===== src/rtl/uart_cmd_pkg.sv =====
// Shared definitions for the UART command master: opcodes, command encodings,
// serializer states and frame-layout helpers.
package uart_cmd_pkg;

  localparam logic [7:0] CMD_WR      = 8'hAA;
  localparam logic [7:0] CMD_RD      = 8'hBB;
  localparam logic [7:0] CMD_ALU_OP  = 8'hCC;
  localparam logic [7:0] CMD_ALU_NOP = 8'hDD;

  typedef enum logic [1:0] {
    CmdWr     = 2'b00,
    CmdRd     = 2'b01,
    CmdAluOp  = 2'b10,
    CmdAluNop = 2'b11
  } cmd_type_e;

  typedef enum logic [2:0] {
    StIdle,
    StStart,
    StData,
    StParity,
    StStop
  } ser_state_e;

  function automatic logic [2:0] byte_count(input cmd_type_e t);
    logic [2:0] n;
    unique case (t)
      CmdWr:    n = 3'd3;
      CmdAluOp: n = 3'd4;
      default:  n = 3'd2;
    endcase
    return n;
  endfunction

  // Byte at position idx within the frame sequence of a command.
  function automatic logic [7:0] frame_byte(input cmd_type_e t, input logic [1:0] idx,
                                            input logic [7:0] addr, input logic [7:0] data,
                                            input logic [7:0] op_a, input logic [7:0] op_b,
                                            input logic [7:0] func);
    logic [7:0] b;
    unique case (t)
      CmdWr: begin
        unique case (idx)
          2'd0:    b = CMD_WR;
          2'd1:    b = addr;
          default: b = data;
        endcase
      end
      CmdRd:    b = (idx == 2'd0) ? CMD_RD : addr;
      CmdAluOp: begin
        unique case (idx)
          2'd0:    b = CMD_ALU_OP;
          2'd1:    b = op_a;
          2'd2:    b = op_b;
          default: b = func;
        endcase
      end
      default:  b = (idx == 2'd0) ? CMD_ALU_NOP : func;
    endcase
    return b;
  endfunction

endpackage


===== src/rtl/uart_cmd_master_ser.sv =====
// UART byte serializer: start, 8 data bits LSB first, parity, stop; registered line output.
module uart_frame_ser
  import uart_cmd_pkg::*;
#(
  parameter int unsigned PRESCALE = 8,
  parameter bit          PAR_ODD  = 1'b1
) (
  input  logic       clk,
  input  logic       rst,
  input  logic       load,
  input  logic [7:0] data_in,
  output logic       tx_out,
  output logic       byte_done
);

  localparam int unsigned CntW = (PRESCALE > 1) ? $clog2(PRESCALE) : 1;

  ser_state_e      state_q, state_d;
  logic [CntW-1:0] cnt_q, cnt_d;
  logic [2:0]      bit_idx_q, bit_idx_d, bit_nxt;
  logic [7:0]      data_q, data_d;
  logic            tx_q, tx_d;
  logic            wrap;

  assign wrap      = (cnt_q == CntW'(PRESCALE - 1));
  assign bit_nxt   = bit_idx_q + 3'd1;
  assign tx_out    = tx_q;
  assign byte_done = (state_q == StStop) && wrap;

  always_comb begin
    state_d   = state_q;
    cnt_d     = cnt_q;
    bit_idx_d = bit_idx_q;
    data_d    = data_q;
    tx_d      = tx_q;
    if (state_q != StIdle) cnt_d = wrap ? '0 : cnt_q + 1'b1;
    unique case (state_q)
      StIdle: begin
        if (load) begin
          state_d = StStart;
          cnt_d   = '0;
          data_d  = data_in;
          tx_d    = 1'b0;
        end
      end
      StStart: begin
        if (wrap) begin
          state_d   = StData;
          bit_idx_d = 3'd0;
          tx_d      = data_q[0];
        end
      end
      StData: begin
        if (wrap) begin
          if (bit_idx_q == 3'd7) begin
            state_d = StParity;
            tx_d    = ^data_q ^ PAR_ODD;
          end else begin
            bit_idx_d = bit_nxt;
            tx_d      = data_q[bit_nxt];
          end
        end
      end
      StParity: begin
        if (wrap) begin
          state_d = StStop;
          tx_d    = 1'b1;
        end
      end
      StStop: begin
        // Next byte of the same command starts with no idle gap.
        if (wrap) begin
          if (load) begin
            state_d = StStart;
            data_d  = data_in;
            tx_d    = 1'b0;
          end else begin
            state_d = StIdle;
            tx_d    = 1'b1;
          end
        end
      end
      default: begin
        state_d = StIdle;
        tx_d    = 1'b1;
      end
    endcase
  end

  always_ff @(posedge clk or negedge rst) begin
    if (!rst) begin
      state_q   <= StIdle;
      cnt_q     <= '0;
      bit_idx_q <= 3'd0;
      data_q    <= 8'h00;
      tx_q      <= 1'b1;
    end else begin
      state_q   <= state_d;
      cnt_q     <= cnt_d;
      bit_idx_q <= bit_idx_d;
      data_q    <= data_d;
      tx_q      <= tx_d;
    end
  end

endmodule


===== src/rtl/uart_cmd_master.sv =====
// Host-side UART command initiator: captures one command and sends its 2-4 byte frame sequence.
module uart_cmd_master
  import uart_cmd_pkg::*;
#(
  parameter int unsigned PRESCALE = 8,
  parameter bit          PAR_ODD  = 1'b1
) (
  input  logic       UART_clck,
  input  logic       rst,
  input  logic       cmd_valid,
  output logic       cmd_ready,
  input  logic [1:0] cmd_type,
  input  logic [7:0] cmd_addr,
  input  logic [7:0] cmd_data,
  input  logic [7:0] cmd_op_a,
  input  logic [7:0] cmd_op_b,
  input  logic [7:0] cmd_func,
  output logic       tx_out,
  output logic       byte_done,
  output logic       cmd_done
);

  cmd_type_e  type_q;
  logic [7:0] addr_q, data_q, op_a_q, op_b_q, func_q;
  logic       busy_q, busy_d;
  logic [1:0] idx_q, idx_d, idx_nxt;
  logic       cmd_done_q, cmd_done_d;
  logic       accept, last_byte, ser_load;
  logic [7:0] ser_byte;

  assign cmd_ready = !busy_q;
  assign cmd_done  = cmd_done_q;
  assign accept    = cmd_valid && cmd_ready;
  assign idx_nxt   = idx_q + 2'd1;
  assign last_byte = ({1'b0, idx_q} == byte_count(type_q) - 3'd1);

  always_comb begin
    busy_d     = busy_q;
    idx_d      = idx_q;
    cmd_done_d = 1'b0;
    ser_load   = 1'b0;
    ser_byte   = frame_byte(type_q, idx_nxt, addr_q, data_q, op_a_q, op_b_q, func_q);
    if (accept) begin
      // First byte comes straight from the inputs so the start bit begins at acceptance.
      busy_d   = 1'b1;
      idx_d    = 2'd0;
      ser_load = 1'b1;
      ser_byte = frame_byte(cmd_type_e'(cmd_type), 2'd0, cmd_addr, cmd_data, cmd_op_a,
                            cmd_op_b, cmd_func);
    end else if (busy_q && byte_done) begin
      if (last_byte) begin
        busy_d     = 1'b0;
        cmd_done_d = 1'b1;
      end else begin
        idx_d    = idx_nxt;
        ser_load = 1'b1;
      end
    end
  end

  always_ff @(posedge UART_clck or negedge rst) begin
    if (!rst) begin
      busy_q     <= 1'b0;
      idx_q      <= 2'd0;
      cmd_done_q <= 1'b0;
      type_q     <= CmdWr;
      addr_q     <= 8'h00;
      data_q     <= 8'h00;
      op_a_q     <= 8'h00;
      op_b_q     <= 8'h00;
      func_q     <= 8'h00;
    end else begin
      busy_q     <= busy_d;
      idx_q      <= idx_d;
      cmd_done_q <= cmd_done_d;
      if (accept) begin
        type_q <= cmd_type_e'(cmd_type);
        addr_q <= cmd_addr;
        data_q <= cmd_data;
        op_a_q <= cmd_op_a;
        op_b_q <= cmd_op_b;
        func_q <= cmd_func;
      end
    end
  end

  uart_frame_ser #(
    .PRESCALE (PRESCALE),
    .PAR_ODD  (PAR_ODD)
  ) u_ser (
    .clk       (UART_clck),
    .rst       (rst),
    .load      (ser_load),
    .data_in   (ser_byte),
    .tx_out    (tx_out),
    .byte_done (byte_done)
  );

endmodule


===== config.mk =====
export PLATFORM = ihp-sg13g2
export DESIGN_NAME = uart_cmd_master
export DESIGN_NICKNAME = d
export VERILOG_FILES = /design/src/rtl/uart_cmd_pkg.sv /design/src/rtl/uart_cmd_master_ser.sv /design/src/rtl/uart_cmd_master.sv
export SDC_FILE = /design/constraint.sdc
export NUM_CORES = 1
export LEC_CHECK = 0
export ABC_AREA = 1
export BUFFER_PORTS_ARGS = -buffer_cell sg13g2_buf_2
export CAP_MARGIN = 30
export CELL_PAD_IN_SITES_DETAIL_PLACEMENT = 1
export CELL_PAD_IN_SITES_GLOBAL_PLACEMENT = 1
export CORE_UTILIZATION = 42
export DETAILED_ROUTE_END_ITERATION = 8
export GPL_ROUTABILITY_DRIVEN = 0
export GPL_TIMING_DRIVEN = 0
export MAX_ROUTING_LAYER = Metal4
export PLACE_DENSITY_LB_ADDON = 0.3
export SLEW_MARGIN = 25
export SYNTH_ARGS = -nofsm -noshare
export SYNTH_HDL_FRONTEND = slang
export SYNTH_HIERARCHICAL = 1
export SYNTH_SLANG_ARGS = --single-unit
export TNS_END_PERCENT = 20

===== constraint.sdc =====
create_clock -name UART_clck -period 1.36 [get_ports UART_clck]
set_input_delay 0 -clock UART_clck [delete_from_list [all_inputs] [get_ports UART_clck]]
set_output_delay 0 -clock UART_clck [all_outputs]
set_load 0.03 [all_outputs]

==> results of run 1 <==
==> layout by cell type (no fill, tap or decap), drive strengths merged <==
master       Yosys  routed
buf             13     138
nand2           73      73
dfrbpq          64      64
dlygate4sd3      0      43
inv             43      43
nor2            36      36
o21ai           34      34
mux2            34      34
nand3           32      32
a21oi           19      19
xnor2            8       8
nor3             6       6
xor2             4       4
a22oi            3       3
nand3b           3       3
nor2b            2       2
nand2b           2       2
nand4            2       2
and2             2       2
nor4             1       1
==> kinds of logic after synthesis <==
group | Yosys count | synth area share [%]
multiplexers | 34 | 9.94
flip-flops | 64 | 50.5
AO/OA/AOI/OAI | 56 | 8.36
XOR/XNOR | 12 | 2.81
AND/OR/NAND/NOR | 159 | 21.3
buffers and inverters | 56 | 7.11
==> worst max-delay path, delay by kind of cell (launching register included) <==
| kind | cells | cell delay [ns] |
|---|---|---|
| buf+inv | 5 | 0.44 |
| compound gates | 1 | 0.07 |
| mux | 1 | 0.15 |
| xor+xnor | 1 | 0.09 |
| simple gates | 5 | 0.38 |
| flops | 1 | 0.20 |
==> final cells by class <==
cell class,count,area (sq um)
clock buffer,17,392
fill,932,5830
inverter,43,276
sequential,64,3150
buffer,11,136
multi-input combinational,261,2650
timing repair buffer,153,1740
==> final timing paths <==
kind	to	from	cells past startpoint	slack [ns]
max in group asynchronous	op_a_q[1]	rst	5	0.58
worst min-delay path	u_ser/state_q[2]	rst	3	0.15
worst max register to register	u_ser/data_q[6]	type_q[1]	13	-0.08
worst min register to register	u_ser/tx_out	u_ser/tx_out	2	0.30
worst max-delay path	u_ser/data_q[6]	type_q[1]	13	-0.08
min in group UART_clck	func_q[7]	cmd_func[7]	4	0.22
==> power breakdown <==
| group | internal [uW] | total (uW) | switching (uW) |
|---|---|---|---|
| Clock | 884 | 1410 | 523 |
| Sequential | 2570 | 2590 | 22.2 |
| Combinational | 168 | 287 | 119 |
==> through the flow <==
stage	setup slack [ns]	instances	power [uW]	setup TNS (ns)	util [%]
global placement	-0.152	429	2790	-1.24	46.9
finish	-0.0776	549	4290	-0.498	58.9
detailed placement	-0.556	455	2810	-5.30	48.2
CTS	-0.0237	535	4310	-0.0707	58.0
global route	-0.176	549	4430	-1.65	58.9
floorplan	0.0314	381	2700	0	-
==> sequential cells by signal, indices dropped and copies added, names as in the netlist <==
| signal | count |
|---|---|
| addr_q | 8 |
| data_q | 8 |
| func_q | 8 |
| op_a_q | 8 |
| op_b_q | 8 |
| u_ser/data_q | 8 |
| u_ser/bit_idx_q | 3 |
| u_ser/cnt_q | 3 |
| u_ser/state_q | 3 |
| idx_q | 2 |
| type_q | 2 |
| busy_q | 1 |
| cmd_done | 1 |
| u_ser/tx_out | 1 |
==> timing repair <==
action / CTS / global route
hold buffers: 43 / 0
hold endpoints to repair: 43 / 0
gates resized for setup: 33 / 13
setup buffers: 22 / 18
setup endpoints to repair: 23 / 27
pin swaps: 9 / 10
==> per-layer routing <==
| layer | global-route usage, % | vias up |
|---|---|---|
| Metal1 | - | 1645 |
| Metal2 | 22.0 | 1476 |
| Metal3 | 12.2 | 87 |
| Metal4 | 0.131 | 0 |
| Metal5 | - | - |
==> results list, run 1 <==
- Antenna Diode Count: 0
* Initial antenna violation count: 0
- Initial cell density of the core: between 40% and 50%
- TritonCTS clock tree: done
- Once placement finished, the instance area stood at slightly below 7000 sq um.
- In the finished design, the share of the clock period the worst path needs comes to 106%.
- In this run, synthesis produced a sequential element count of 64.
- A synthesized cell averages roughly 16 sq um.
- Synthesis produced a netlist with a net count of ~430.
* Max-fanout violation count: 1
* CP required: around 1.6 ns
* First drt pass iteration count: 4
- The worst-case IR drop observed on VDD is approximately 11000 uV.
* Metal4 routed wirelength: about 560 um
- After synthesis the cells add up to between 6000 and 7000 sq um.
* Sequential-to-total area share from yosys stat: around half
- In the post-synthesis netlist, the cell with the most instances is sg13g2_nand2_1.
- CP max stage delay: 0.20 ns
- Once routing completed, OpenROAD measured the worst setup slack at -0.0776 ns.
- Dividing the detail-routed wire length by the instance count gives between 20 and 30 um.
* Max-cap violations: 0
- Headroom to the max-slew limit: between 80% and 90%
- Setup violations remaining at the end of the flow were counted as 10.
* Post-synth top flop: sg13g2_dfrbpq_1
* Final slew viol count: 0
* Routed Wire Length: ~14000 um
* Number of distinct library cell variants in the gate-level netlist after synthesis: 27
- In this run the power density over the cells is ~510 nW/um^2.
- From synthesis to final layout, the design area changed by 34.5%.
* # H-tree levels: 4
* Clock root buffer: sg13g2_buf_4
- Vias/cell: 5.84
- Global routing used ~12% of the available tracks.
- Area share of the largest cell type after synthesis: 50.5%
- The commonest cells after synthesis are 69 x sg13g2_nand2_1, 64 x sg13g2_dfrbpq_1, 36 x sg13g2_inv_1, 34 x sg13g2_mux2_1, 34 x sg13g2_o21ai_1.
- The die is approximately 160 um tall.
* Global-route wire length before repair: around 23000 um
* Count of vias placed by the detailed router: about 3200
* Cells taking the most area after synthesis: sg13g2_dfrbpq_1 51%, sg13g2_mux2_1 9.9%, sg13g2_nand2_1 8.1%, sg13g2_o21ai_1 5.0%, sg13g2_nand3_1 4.7%
- Clock latency reported for the late side of the worst-skew pair: roughly 0.33 ns
- CTS clock-pin slew for the worst setup and hold paths: 0.03 ns
- The floorplan step defined a die boundary enclosing about 25000 sq um.
* Post-route worst hold slack: about 0.15 ns
- Minimum clock period after layout: 1.44 ns
* Clock net sink count: 64
* Total I/O pin count: 49
* Clk_skew: just under 0.008 ns
* Top Layer Used: Metal4
- For this run, design rule violations remaining after detail routing come to 0.
- For this block, the initial DRC count from the detailed router was between 200 and 250.
* Type of the worst setup path: reg -> reg
* Length of routed wiring on Metal2: around 8100 um
- Warnings, synthesis: 4
* Total Nets Final: 596
- Worst min-delay path category: in -> async
- The checks that failed: max-fanout violations, negative setup slack.
* Setup repair after global routing missed its margin: yes
- Static timing analysis puts the maximum clock frequency at 0.696 GHz.
* Core Footprint: about 14000 sq um
- Remaining antenna violation count: 0
- Of the cells placed in the final design, the portion with a size suffix greater than 1 is a little under a quarter.
- Kind of end point of the critical path: register
* Routed length on Metal3: approximately 5700 um
* Bufs on Longest Clock Path: 2
- Sequence of cells on the critical path: buf_16 -> nor2_2 -> buf_2 -> xnor2_1 -> nand3_1 -> nand2_2 -> nand2_2 -> inv_4 -> nor2_2 -> o21ai_1 -> buf_4 -> buf_16 -> mux2_1
- Critical Path Fanout Max: 8
* Detailed placer's ending HPWL: slightly above 10000 um
- Synthesis handed over a netlist of between 300 and 400 instances.
- Transition time at the pin with the least slew margin: around 0.32 ns
- For the worst setup path, the data arrival time is 1.64 ns.
- Leak Pwr: roughly 0.37 uW
* Largest net degree at the start of global routing: 17
- Of all cell types, the one taking the most synthesized area is sg13g2_dfrbpq_1.
- Across the placement rows, the number of tap cells is 0.
- X dimension of the die: roughly 160 um
* Hold Fails Final Rpt: 0
* Final std cell area, no fill: around 8300 sq um
- TritonCTS buffer count: 17
* Number of port buffers: 48
* Aggregate global routing overflow: 0
- The flow ran to the end, but the final reports show violations.
- The worst setup path is launched from a register.
- The number of global-route vias before repair was between 3000 and 4000.
- Critical-path top delay cell: sg13g2_dfrbpq_2
- The floorplan has 31 rows.
No activity file was read; power rests on OpenSTA's default activity.
==> run 2: changes to the inputs <==
CORE_UTILIZATION = 41   (was 42)
SYNTH_HIERARCHICAL = not set   (was 1)
==> run 2 against run 1 <==
Flip-flop and latch count stayed put. Clock skew is 0.00052 ns higher. Register-to-register slack better by 0.18 ns. Largest cell class unchanged. Combinational power is 3% lower. Sequential power hardly changed. Non-clock buffer count is 34 lower. Cell count is 7.3% lower. The run ends with max-fanout violations unresolved. Synthesized area is 2.8% lower. Worst setup slack better by 0.18 ns.
==> results list, run 2 <==
* Length of routed wiring on Metal2: 8430 um
- After detailed routing, the number of remaining DRC violations is 0.
* N_taps: 0
- Placed Area: around 6600 sq um
- Leak Pwr: 0.401 uW
- Final slew viol count: 0
- Post-synthesis average cell area: between 15 and 20 sq um
- Data arrives at the worst endpoint at 1.47 ns.
- Launching point of the worst reg2reg path: type_q[1]
* Vias/cell: just under 6
- The pre-antenna-repair detailed-routing pass consisted of 4 iterations.
- In this run, distinct cell masters in the synthesized netlist total 26.
- CTS clock-pin slew for the worst setup and hold paths: around 0.03 ns
* Total power of the final layout: 4240 uW
- The tool flagged a number of max-cap violations equal to 0.
- The number of global-route vias before repair came to ~3200.
* Power density over the cells: around 540 nW/um^2
- The clock passes through at most 2 buffers.
- TritonCTS buffer count: 17
- Floorplan die height: between 150 and 200 um
* Clock latency reported for the late side of the worst-skew pair: ~0.33 ns
- Remaining antenna violation count: 0
- Final std cell area, no fill: ~7800 sq um
- Global-route wire length before repair: 21900 um
- Startpoint type of the worst setup path: register
- Worst min-delay path category: in -> async
* Floorplan die area: approximately 24000 sq um
* Cell taking the most area after synthesis: sg13g2_dfrbpq_1
- Worst setup slack for register-to-register paths: approximately 0.098 ns
- Global Route Usage Sum: about 11%
- Core Footprint: between 10000 and 15000 sq um
- Buffers placed on the I/O ports in this run total 48.
- First-iteration detailed-routing DRC count: between 150 and 200
* Number of nets produced by synthesis: ~420
- The share of synthesized area in the top cell type comes to roughly half.
- After routing, the total negative slack on setup checks comes to 0 ns.
- Counting every sink on the clock net gives 64.
* Routed length on Metal3: around 5400 um
* Initial cell density of the core: a little over two fifths
- Clk_skew: 0.00827 ns
- The root buffer cell chosen for the clock tree is sg13g2_buf_4.
* Most common cell in the synthesized netlist: sg13g2_nand2_1
- By area the synthesized netlist is led by sg13g2_dfrbpq_1 52%, sg13g2_mux2_1 9.3%, sg13g2_nand2_1 8.8%, sg13g2_o21ai_1 4.8%, sg13g2_inv_1 3.6%.
- Top post-synthesis cells by count: 73 x sg13g2_nand2_1, 64 x sg13g2_dfrbpq_1, 40 x sg13g2_inv_1, 32 x sg13g2_o21ai_1, 31 x sg13g2_mux2_1
* Top Layer Used: Metal4
- TritonCTS clock tree: done
- Global routing finished with a remaining overflow of 0.
- Post-synth top flop: sg13g2_dfrbpq_1
* Total Nets Final: 556
* Minimum setup slack after placement: -0.333 ns
- STA classifies the critical path endpoint as a register.
- Detailed routing placed a total of between 300 and 400 um of wire on Metal4.
- VDD IR max: between 15000 and 20000 uV
* Post-Syn Instances: ~370
- Dividing the detail-routed wire length by the instance count gives between 20 and 30 um.
- The flow ran to the end, but the final reports show violations.
- Across all layers, the routed design uses around 3000 vias.
- Setup violations remaining at the end of the flow were counted as 0.
- STA puts the critical path data required time at 1.57 ns.
* X dimension of the die: ~160 um
- Filler cells: 943
- Transition time at the pin with the least slew margin: ~0.3 ns
- The routed design could run at a clock period as short as approximately 1.3 ns.
* Sequential-to-total area share from yosys stat: approximately half
- Reg2Reg Capture Point: u_ser.data_q[3]
- In the layout the commonest cells are 71 x sg13g2_nand2_1, 61 x sg13g2_dfrbpq_1, 51 x sg13g2_buf_2.
- Relative to the synthesized area, the layout overhead comes to 29.9%.
* Warnings, synthesis: 1
- Detailed placement ended at an HPWL of approximately 10000 um.
- The final layout contains routed wiring with a total length of around 14000 um.
* Total I/O pin count: between 40 and 50
* FP Rows: 31
- Critical Path Fanout Max: 8
- Count of state elements after synthesis: 64
* Leading cell type in the layout, fill and taps excluded: sg13g2_nand2_1
- The number of hold violations in the final report came to 0.
- In this run the tightest slew margin relative to its limit is about nine tenths.
- Synthesized area: 6030 sq um
- Type of the worst setup path: reg -> reg
* Cells on worst reg2reg path: 11
* Max frequency: ~0.79 GHz
- The post-route netlist has a little under a fifth of its cells at a drive strength greater than 1.
- Startpoint of the worst setup timing path: type_q[1]
* Antenna Diode Count: 0
* Initial antenna violation count: 0
- Ratio of final minimum period to clock period: between 90 and 100%
* Violations in the final reports: max-fanout violations
- Largest net degree at the start of global routing: 17
- Max-fanout violation count: 1
* # H-tree levels: 4
- In the post-route analysis, the smallest setup slack over all paths is 0.0984 ns.
run 2: changes by cell type after synthesis, moves of 5 or more:
| cell | change |
|---|---|
| sg13g2_buf_1 | +5 |
| sg13g2_a22oi_1 | +5 |
| sg13g2_a21oi_1 | +6 |
| sg13g2_buf_2 | -5 |
| sg13g2_nor2_2 | -11 |
| sg13g2_nand2b_1 | +5 |
| sg13g2_nand3_1 | -9 |
run 2: routing by layer:
layer   vias to the layer above  track usage (%)
Metal5                        -                -
Metal1                     1563                -
Metal2                     1404             22.5
Metal3                       61             11.1
Metal4                        0            0.504
run 2: how the worst max path moves through the flow:
stage / to / slack [ns] / depth (start not counted)
2_1_floorplan: u_ser.data_q[3] / 0.15 / 9
3_3_place_gp: u_ser.data_q[3] / -0.11 / 9
3_5_place_dp: u_ser.data_q[3] / -0.33 / 10
4_1_cts: u_ser.data_q[3] / 0.008 / 11
5_1_grt: u_ser.data_q[3] / -0.006 / 12
6_report: u_ser.data_q[3] / 0.1 / 11
run 2: cell type report:
type / count / area (sq um) / share of cell area (%)
plain buffers: 10 / 103 / 1.32
multi-input cells: 258 / 2600 / 33.1
flip-flops and latches: 64 / 3140 / 40.1
clock buffers: 17 / 392 / 5.00
repair buffers: 120 / 1380 / 17.6
inverters: 40 / 220 / 2.80
run 2: critical path, cell delays in order (launching register included):
cell and delay, ns:
sg13g2_dfrbpq_1 0.26, sg13g2_nor2_2 0.09, sg13g2_xnor2_1 0.11, sg13g2_nand2_2 0.06, sg13g2_nand2_2 0.08, sg13g2_nand2_2 0.06, sg13g2_nand2_2 0.07, sg13g2_a21oi_2 0.11
sg13g2_buf_8 0.10, sg13g2_buf_4 0.11, sg13g2_o21ai_1 0.06, sg13g2_o21ai_1 0.04
run 2: repair_timing:
item                                    4_1_cts  5_1_grt
endpoints found under the setup margin       35       42
setup buffers                                 4        7
resized for setup                             7       13
endpoints found under the hold margin        45        0
pin swaps                                     3        4
hold buffers                                 43        0
run 2: logic make-up (layout without fill, tap and decap cells):
logic type | count (synthesis) | count (layout) | share of synthesized area (%)
flip-flops | 64 | 64 | 52.0
XOR/XNOR | 12 | 12 | 2.89
multiplexers | 31 | 31 | 9.32
AO/OA/AOI/OAI | 67 | 67 | 10.6
buffers and inverters | 50 | 187 | 5.32
AND/OR/NAND/NOR | 148 | 148 | 19.9
run 2: stage by stage:
| step | std cells | hold slack (ns) | util (%) |
|---|---|---|---|
| after floorplan | 372 | 0.0970 | - |
| after global routing | 509 | 0.0429 | 55.3 |
| after global placement | 420 | 0.166 | 45.6 |
| after CTS | 502 | 0.0609 | 54.6 |
| after detailed placement | 438 | 0.171 | 46.6 |
| final | 509 | 0.0558 | 55.3 |
run 2: power by group:
part           total, uW  internal [uW]  switching [uW]
sequential          2560           2540            25.8
combinational        277            157             119
clock               1400            884             516
==> run 3: changes to the inputs <==
CORE_UTILIZATION = 40   (was 41)
SETUP_SLACK_MARGIN = 0.4   (was not set)
==> run 3 against run 2 <==
Design area is 5.9% higher. Non-clock buffer count increased by 21. Utilization rose by 0.77 points. Critical path type unchanged. Cell count increased by 7.1%. Clock-buffer cell count up 15. Total power up 4.3%. Highest routed layer unchanged. The flow still finishes with violations (max-fanout violations).
==> results list, run 3 (synthesis gave the netlist of run 2 again) <==
- Worst min-delay path category: in -> reg
* X dimension of the die: ~160 um
- Total I/O pin count: slightly below 50
- Global-route wire length before repair: 22100 um
- Wirelength per Cell: roughly 26 um
- Critical Path Fanout Max: 8
- In the final layout, the share of cells above drive strength 1 is between 20% and 30%.
- Global routing used 11.2% of the available tracks across all layers.
- TritonCTS built the clock tree.
- Clock net sink count: 64
- DRC: 0
- Bufs on Longest Clock Path: 2
- Clock latency reported for the late side of the worst-skew pair: 0.33 ns
* Area grow syn2layout: 37.5%
- Transition time at the pin with the least slew margin: 0.268 ns
- The number of antenna violations at the first check in global routing is 0.
- Violations in the final reports: max-fanout violations
- Combinational cell fraction of total power: under 10%
* Headroom to the max-slew limit: 89.3%
* # H-tree levels: 4
- Number of port buffers: 48
* Total Nets Final: a little under 600
- Critical path's top delay family: simple AND/OR/NAND/NOR gates
- Once detailed placement completed, the half-perimeter wirelength came to 9800 um.
- Sequential cells account for around 58% of the total power.
- Max frequency: between 0.8 and 0.9 GHz
- Routed length on Metal3: 5500 um
- Layout Utilization: 56.0%
- STA classifies the critical path startpoint as a register.
- CTS clock-pin slew for the worst setup and hold paths: 0.03 ns
* Floorplan die height: roughly 160 um
- Kind of end point of the critical path: register
* Routed Wire Length: ~14000 um
* Critical-path top delay cell: sg13g2_dfrbpq_2
- Entering global routing, the biggest net connects 17 pins.
- Arrival time at the worst endpoint: between 1 and 1.5 ns
- The max-fanout violation count was 1.
- Floorplan die area: about 25000 sq um
- Clock root buffer: sg13g2_buf_4
* Multi-input gate area: 2670 sq um
- The floorplan has 32 rows.
* Remaining antenna violation count: 0
* Switching portion of total power: 16.1%
- The library cell used most frequently in the layout, excluding fill and tap cells, is sg13g2_nand2_1.
- TritonCTS buffer count: 17
- Top Layer Used: Metal4
- Sum Neg Setup Slack: 0 ns
* Aggregate global routing overflow: 0
- Fill cells in the final layout number 987.
* Top library cells by usage in the layout, fill and taps aside: 62 x sg13g2_nand2_1, 56 x sg13g2_buf_1, 56 x sg13g2_buf_2, 56 x sg13g2_dfrbpq_1, 43 x sg13g2_dlygate4sd3_1
* Metal4 routed wirelength: approximately 460 um
* Hold Fails Final Rpt: 0
- The number of global-route vias before repair is approximately 3300.
- Antenna Diode Count: 0
- Final slew viol count: 0
- Type of the worst setup path: reg -> reg
- Switching component of the power: ~710 uW
- The largest single stage delay on the critical path is 0.20 ns.
- Across all layers, the routed design uses 3111 vias.
- First drt pass iteration count: 5
* Clk network pwr share: a little over a third
- Library cell appearing most often on the critical path: sg13g2_nand2_2
* N_taps: 0
- Vias/cell: around 5.7
- Together, buffers and inverters on the worst path number 2.
- Power density over the cells: about 530 nW/um^2
- The final critical path takes up between 80% and 90% of the cycle.
- For this block, wires on Metal2 add up to 8200 um.
- Sequence of cells on the critical path: nor2_2 -> nand2_2 -> nor3_2 -> nand2_2 -> nand2_2 -> nand2_2 -> a21oi_2 -> buf_8 -> buf_16 -> nand2_2 -> o21ai_1
- VDD IR max: 9820 uV
- The internal power of the cells totals 3710 uW.
- CP required: about 1.6 ns
- Setup violations remaining at the end of the flow were counted as 0.
- For this configuration, the core starts out at a cell density of between 40% and 50%.
- The flow ran to the end, but the final reports show violations.
- Max-cap violations: 0
- Subtracting the final worst setup slack from the clock period gives 1.21 ns.
- Core Footprint: ~15000 sq um
* Setup repair after global routing missed its margin: yes
- Across the whole layout, storage elements account for between 3000 and 4000 sq um.
* Clk_skew: 0.00467 ns
- In this run the static leakage power is 0.414 uW.
* First-iteration detailed-routing DRC count: about 180
## run 3: cell count changes in the layout (fill, tap and decap cells not counted), sizes merged
cell / before / now
buf: 104 / 140
## run 3: metrics by stage
step                      cells  total power [uW]  cell area, sq um  hold slack, ns  setup slack, ns
after floorplan             372              2670              6050          0.0970            0.206
after global placement      420              2760              6490           0.164          -0.0690
after detailed placement    439              2780              6630           0.174           -0.284
after CTS                   538              4450              8170          0.0956            0.195
after global routing        545              4580              8300           0.126           0.0748
final                       545              4420              8300           0.119            0.153
## run 3: timing repair
action                     in CTS  in global routing
hold buffers                   43                  0
setup endpoints to repair      65                 62
pin swaps                       9                  9
hold endpoints to repair       45                  0
setup buffers                  24                  7
gates resized for setup        39                 21
cloned                          0                  0
## run 3: final timing paths
check	from	endpoint	slack, ns	cells past startpoint
min in group asynchronous	rst	u_ser.data_q[5]	0.18	3
max reg2reg	u_ser.state_q[0]	u_ser.data_q[5]	0.15	11
max in group asynchronous	rst	op_b_q[1]	0.67	5
max	u_ser.state_q[0]	u_ser.data_q[5]	0.15	11
min	cmd_valid	idx_q[0]	0.12	7
min reg2reg	u_ser.tx_out	u_ser.tx_out	0.31	2
## run 3: final cells by class
type                            instances  share of cell area, %
Buffer                                 10                   1.62
Clock buffer                           32                   6.04
Inverter                               40                   2.71
Multi-Input combinational cell        258                   32.2
Sequential cell                        64                   38.0
Timing Repair Buffer                  141                   19.5
## run 3: worst register-to-register path: cells and delay by family, from the launching register on
| family | cells | stage delay (ns) |
|---|---|---|
| simple gates | 7 | 0.52 |
| flops | 1 | 0.20 |
| buf+inv | 2 | 0.18 |
| compound gates | 2 | 0.17 |
## run 3: power by group through the flow
stage | logic (uW) | clock network (uW) | registers [uW]
5_1_grt | 303 | 1710 | 2570
3_3_place_gp | 176 | 0 | 2590
2_1_floorplan | 91.6 | 0 | 2580
4_1_cts | 272 | 1620 | 2560
3_5_place_dp | 191 | 0 | 2580
6_report | 279 | 1580 | 2570
## run 3: routing by layer
| layer | track usage [%] | vias up |
|---|---|---|
| Metal2 | 21.9 | 1431 |
| Metal5 | - | - |
| Metal3 | 11.5 | 61 |
| Metal1 | - | 1619 |
| Metal4 | 0 | 0 |
